[src/rtl/gpio_ctrl_v2.sv]
// Memory-mapped GPIO controller: per-pin direction/enable/mask, atomic toggle,
// synchronised inputs and rise/fall edge capture into a W1C status with level irq.
module gpio_ctrl_v2 #(
   parameter int                PIN         = 8,
   parameter int                ADDR_W      = 7,
   parameter logic [ADDR_W-1:0] BASE        = 7'h78,
   parameter int                SYNC_STAGES = 2
) (
   input  logic              clk,
   input  logic              rst_n,
   input  logic [ADDR_W-1:0] addr,
   input  logic              wen,
   input  logic [31:0]       wdata,
   output logic [31:0]       rdata,
   input  logic [PIN-1:0]    gpio_in,
   output logic [PIN-1:0]    gpio_out,
   output logic [PIN-1:0]    gpio_oe,
   output logic              irq
);

   localparam logic [2:0] OFF_DIR    = 3'd0;
   localparam logic [2:0] OFF_OUT    = 3'd1;
   localparam logic [2:0] OFF_MASK   = 3'd2;
   localparam logic [2:0] OFF_IN     = 3'd3;
   localparam logic [2:0] OFF_RISE   = 3'd4;
   localparam logic [2:0] OFF_FALL   = 3'd5;
   localparam logic [2:0] OFF_STATUS = 3'd6;
   localparam logic [2:0] OFF_TOGGLE = 3'd7;

   logic                              w_hit;
   logic [2:0]                        w_off;
   logic                              w_we;
   logic [PIN-1:0]                    w_wd;
   logic [PIN-1:0]                    w_sync;
   logic [PIN-1:0]                    w_rise;
   logic [PIN-1:0]                    w_fall;
   logic [PIN-1:0]                    w_clr;
   logic                              w_unused;

   logic [PIN-1:0]                    r_dir;
   logic [PIN-1:0]                    r_out;
   logic [PIN-1:0]                    r_mask;
   logic [PIN-1:0]                    r_rise_en;
   logic [PIN-1:0]                    r_fall_en;
   logic [PIN-1:0]                    r_status;
   logic [PIN-1:0]                    r_prev;
   logic [SYNC_STAGES-1:0][PIN-1:0]   r_sync;

   assign w_hit    = (addr[ADDR_W-1:3] == BASE[ADDR_W-1:3]);
   assign w_off    = addr[2:0];
   assign w_we     = wen & w_hit;
   assign w_wd     = wdata[PIN-1:0];
   // upper data bits are don't-care for narrow configurations
   assign w_unused = ^wdata;

   assign w_sync = r_sync[SYNC_STAGES-1];
   assign w_rise = w_sync & ~r_prev;
   assign w_fall = ~w_sync & r_prev;
   assign w_clr  = (w_we && (w_off == OFF_STATUS)) ? w_wd : '0;

   always_ff @(posedge clk or negedge rst_n) begin
      if (!rst_n) begin
         r_sync <= '0;
         r_prev <= '0;
      end else begin
         r_sync <= {r_sync[SYNC_STAGES-2:0], gpio_in};
         r_prev <= w_sync;
      end
   end

   always_ff @(posedge clk or negedge rst_n) begin
      if (!rst_n) begin
         r_dir     <= '0;
         r_out     <= '0;
         r_mask    <= '0;
         r_rise_en <= '0;
         r_fall_en <= '0;
      end else if (w_we) begin
         case (w_off)
            OFF_DIR:    r_dir     <= w_wd;
            OFF_OUT:    r_out     <= w_wd;
            OFF_MASK:   r_mask    <= w_wd;
            OFF_RISE:   r_rise_en <= w_wd;
            OFF_FALL:   r_fall_en <= w_wd;
            OFF_TOGGLE: r_out     <= r_out ^ w_wd;
            default:    ;
         endcase
      end
   end

   // a fresh edge outranks a simultaneous write-1-to-clear
   always_ff @(posedge clk or negedge rst_n) begin
      if (!rst_n) begin
         r_status <= '0;
      end else begin
         r_status <= (r_status & ~w_clr) | (w_rise & r_rise_en) | (w_fall & r_fall_en);
      end
   end

   always_comb begin
      rdata = '0;
      if (w_hit) begin
         case (w_off)
            OFF_DIR:    rdata[PIN-1:0] = r_dir;
            OFF_OUT:    rdata[PIN-1:0] = r_out;
            OFF_MASK:   rdata[PIN-1:0] = r_mask;
            OFF_IN:     rdata[PIN-1:0] = w_sync;
            OFF_RISE:   rdata[PIN-1:0] = r_rise_en;
            OFF_FALL:   rdata[PIN-1:0] = r_fall_en;
            OFF_STATUS: rdata[PIN-1:0] = r_status;
            default:    rdata          = '0;
         endcase
      end
   end

   assign gpio_oe  = r_dir;
   assign gpio_out = r_out & r_mask & r_dir;
   assign irq      = |r_status;

endmodule
[config.mk]
export PLATFORM = ihp-sg13g2
export DESIGN_NAME = gpio_ctrl_v2
export DESIGN_NICKNAME = d
export VERILOG_FILES = /design/src/rtl/gpio_ctrl_v2.sv
export SDC_FILE = /design/constraint.sdc
export NUM_CORES = 1
export LEC_CHECK = 0
export ABC_AREA = 1
export BUFFER_PORTS_ARGS = -buffer_cell sg13g2_buf_4
export CORE_UTILIZATION = 27
export DETAILED_ROUTE_END_ITERATION = 10
export MAX_ROUTING_LAYER = Metal4
export SLEW_MARGIN = 20
export SYNTH_ARGS = -nofsm -noshare
export SYNTH_HDL_FRONTEND = slang
export SYNTH_SLANG_ARGS = --single-unit
[constraint.sdc]
create_clock -name clk -period 1.9 [get_ports clk]
set_clock_uncertainty 0.1 [all_clocks]
set_input_delay 0.57 -clock clk [delete_from_list [all_inputs] [get_ports clk]]
set_output_delay 0.57 -clock clk [all_outputs]
set_load 0.01 [all_outputs]
Yosys cells after proc, flatten, opt, wreduce, memory -nomap -nowiden --
Index checks and enable logic that the tools add are counted.
Word-level totals: logic and storage cells 44, output and inout bits 49, register bits 72, input port bits 50
Operators by class: equal/unequal tests 8, muxes and demuxes 4, reductions and logical operators 9, bitwise logic cells 14
Operator list (number):
- $and A8 B8 Y8 | 7
- $pmux W8 S7 | 1
- $not A8 Y8 | 3
- $mux W8 | 2
- $or A8 B8 Y8 | 2
- $pmux W8 S2 | 1
- $eq A3 B3 Y1 const B | 4
- $reduce_and A2 Y1 | 5
- $reduce_or A8 Y1 | 1
- $xor A8 B8 Y8 | 1
- $eq A3 B2 Y1 const B | 2
- $eq A4 B4 Y1 const B | 1
- $eq A3 B1 Y1 const B | 1
- $logic_not A3 Y1 | 1
- $reduce_bool A2 Y1 | 1
- $and A1 B1 Y1 | 1
- $logic_and A1 B1 Y1 | 1

Depth between registers and ports, before layout --
depth after elaboration 8, gate-level depth with buffers 9, depth with buffers taken out 7

Least setup slack after synthesis --
Ideal clock, no wire load.
path type input to output, from input addr[2], to output rdata[2], slack 46 ps, path buffers 2, cell stages on the path 7, arrival time 1184 ps, required time 1230 ps, cells stage by stage inv_1 > buf_1 > buf_2 > nand3_1 > nand2_1 > nor2_1 > a21oi_1
On the way: word-level cells in the longest chain between the ends 3, elaborated cells between the ends (all ways) 9, classes of those cells eq/ne: 6; mux: 2; reduce/logical: 1
Ends and longest elaborated chain:
- from (decl) | RTL line 11 | input logic [ADDR_W-1:0] addr,
- $eq A3 B3 Y1, or another cell as far along | RTL line 103 | case (w_off)
- $pmux W8 S7 (*) | RTL line 103
- $mux W8 (*) | RTL line 102 | if (w_hit) begin
- to (decl) | RTL line 14 | output logic [31:0] rdata,
Every way passes the cells marked *; elsewhere a longest branch is shown, timed or not.

Final worst setup path --
from input addr[0], to output rdata[6]
The elaborated chain is that of the path after synthesis.

==> results_dict.tcl <==
set metrics [dict create \
    drc_errors 0 \
    worst_pin_slew_ns 0.253 \
    clk_path_buf_depth 2 \
    grt-ovfl-total 0 \
    hp-class "reg2reg" \
    antenna_found_initial 0 \
    worstHoldStart "r_sync[5]" \
    failed_checks "fanout limit, setup timing" \
    grt_pass1_wl_um 23000 \
    fin_tns_setup_ns -0.151 \
    clk_pin_slew_worst_paths_ns 0.03 \
    grt_usage 0.0788 \
    portBuffers 50 \
    drtAntennaViolNets 0 \
    holdPathStages 0 \
    fin_ws_ns -0.0599 \
    cts_buffers 17 \
    rows 40 \
    place_hpwl_um 11500 \
    cp.required_ns 1.23 \
    reg2reg_depth 4 \
    start_kind "primary input" \
    grt_pass1_vias 3215 \
    power.total_mw 4.26 \
    slew_violations 0 \
    yosysWarnings 1 \
    slew_headroom 0.899 \
    max_freq_mhz 510 \
    outcome "finished, violations left" \
    synthTopCellsByArea "dfrbpq_1 (54%), nand2_1 (13%), nand3_1 (7.0%)" \
    synth_area_leader_cell "dfrbpq_1" \
    die_area_um2 36200 \
    nets 585 \
    setup.worst_path.class "in2out" \
    ir_worst_vdd_v 0.0195 \
    gp_congestion 0.665 \
    r2r-start "r_out[1]" \
    rrSetupSlack_ns 1.17 \
    drive_gt1_frac 0.240 \
    period_minus_slack_ns 1.96 \
    die_h_um 190 \
    hold_violations 0 \
    drv_fanout 1 \
    vias 3138 \
    yosysSeqAreaShare 0.542 \
    ys_ff_latch 72 \
    clk_latency_ns 0.29 \
    pin_count 99 \
    initial_utilization 0.278 \
    power.density_nw_per_um2 483 \
    layout_common_cells "nand2_1 (113), dfrbpq_1 (72), nand3_1 (50)" \
    layout-area-overhead-vs-synth_pct 35.5 \
    cts_tree "built" \
    drv_cap 0 \
    worstPathArrival_ns 1.29 \
    wl_per_cell_um 27.3 \
    layout_commonest_cell "nand2_1" \
    fillers 1462 \
    h-tree-depth 4 \
    whs_ns 0.0891 \
    taps 0 \
    rsz0062_at_grt "yes" \
    crit_start "addr[0]" \
    clock_sinks 72 \
    power_leakage_nw 985 \
    finalWirelength_um 14800 \
    yosys.area.top_type_share 0.542 \
    setup_viol 7 \
    crit_path_end_kind "output pin" \
    syn_area_per_cell_um2 15.6 \
    yosysUniqueCellTypes 23 \
    fin_util 0.376 \
    syn_area_um2 6510 \
    grt_max_degree 17 \
    drtPass1Iterations 4 \
    vias_per_cell 5.80 \
    diodes 0 \
    fin_crit_sh 1.03 \
    place_ws_ns -0.156 \
    cts-root-buf "buf_8" \
    core_area_um2 23400 \
    initialDrtViolationCount 149 \
    crit_fanout 7 \
    die_x_um 190 \
    synth_cells 418 \
]
## synthesized netlist by cell type
cell        n
nand2b_1    8
o21ai_1    32
nor3_2      2
a21oi_1    15
nand2_1   117
nor4_1      2
nor3_1      3
nor2_1     16
dfrbpq_1   72
inv_4       1
nor2b_1    10
nand2b_2    3
xnor2_1     8
inv_1      15
nand3_1    50
buf_2       5
nand2_2     5
buf_8       3
a21o_1      8
tielo       1
nor2_2      4
buf_1      30
and3_1      8
## logic make-up after synthesis
| kind of cell | count (synthesis) | synth area share |
|---|---|---|
| other cells | 1 | 0.00111 |
| xor+xnor | 8 | 0.0178 |
| simple gates | 228 | 0.293 |
| flops | 72 | 0.542 |
| compound gates | 55 | 0.0811 |
| buf+inv | 54 | 0.0655 |
## layout make-up
| cell class | instances | area [um^2] | share of cell area |
|---|---|---|---|
| sequential | 72 | 3530 | 0.400 |
| multi-input combinational | 291 | 2640 | 0.299 |
| timing repair buffer | 113 | 1590 | 0.180 |
| clock buffer | 17 | 749 | 0.0849 |
| tie | 24 | 174 | 0.0197 |
| inverter | 16 | 99.8 | 0.0113 |
| clock inverter | 8 | 43.5 | 0.00494 |
## routing by layer
layer / global-route usage / wire (um) / vias up
Metal2: 0.138 / 7330 / 1429
Metal3: 0.0942 / 6940 / 84
Metal4: 0 / 517 / 0
Metal1: - / - / 1625
Metal5: - / 0 / -
## flip-flops by register name, summed over array words and instances (netlist names)
signal,count
r_prev,8
r_fall_en,8
r_mask,8
gpio_oe,8
w_sync,8
r_sync,8
r_rise_en,8
r_status,8
r_out,8
## report_power, final
| group | switching (mW) | internal, mW |
|---|---|---|
| Sequential | 0.0553 | 2.14 |
| Combinational | 0.144 | 0.137 |
| Clock | 0.515 | 1.27 |
## final timing paths
| check | endpoint |
|---|---|
| setup / recovery | rdata[6] |
| hold / removal | w_sync[5] |
| setup reg to reg | r_out[1] |
| hold reg to reg | w_sync[5] |
| max in group asynchronous | gpio_oe[7] |
| min in group asynchronous | r_sync[2] |
## metrics by stage
stage | instance area (um^2) | cells
after floorplan | 6680 | 441
after global placement | 7540 | 505
after detailed placement | 7540 | 505
after CTS | 8710 | 541
after global routing | 8820 | 541
final | 8820 | 541
## critical path, stage by stage
cell     delay [ns]
buf_16         0.06
nor2_2         0.12
buf_2          0.12
nand2_2        0.05
nor2b_1        0.06
nor2_1         0.05
nand2_1        0.04
nor2_2         0.04
nor2b_1        0.07
buf_4          0.11
## repair_timing
| item | CTS | global route |
|---|---|---|
| pin swaps | 15 | 19 |
| endpoints found under the setup margin | 8 | 16 |
| setup buffers | 11 | 1 |
| hold buffers | 0 | 0 |
| resized for setup | 46 | 13 |
Power figures use the tool's default switching activity.
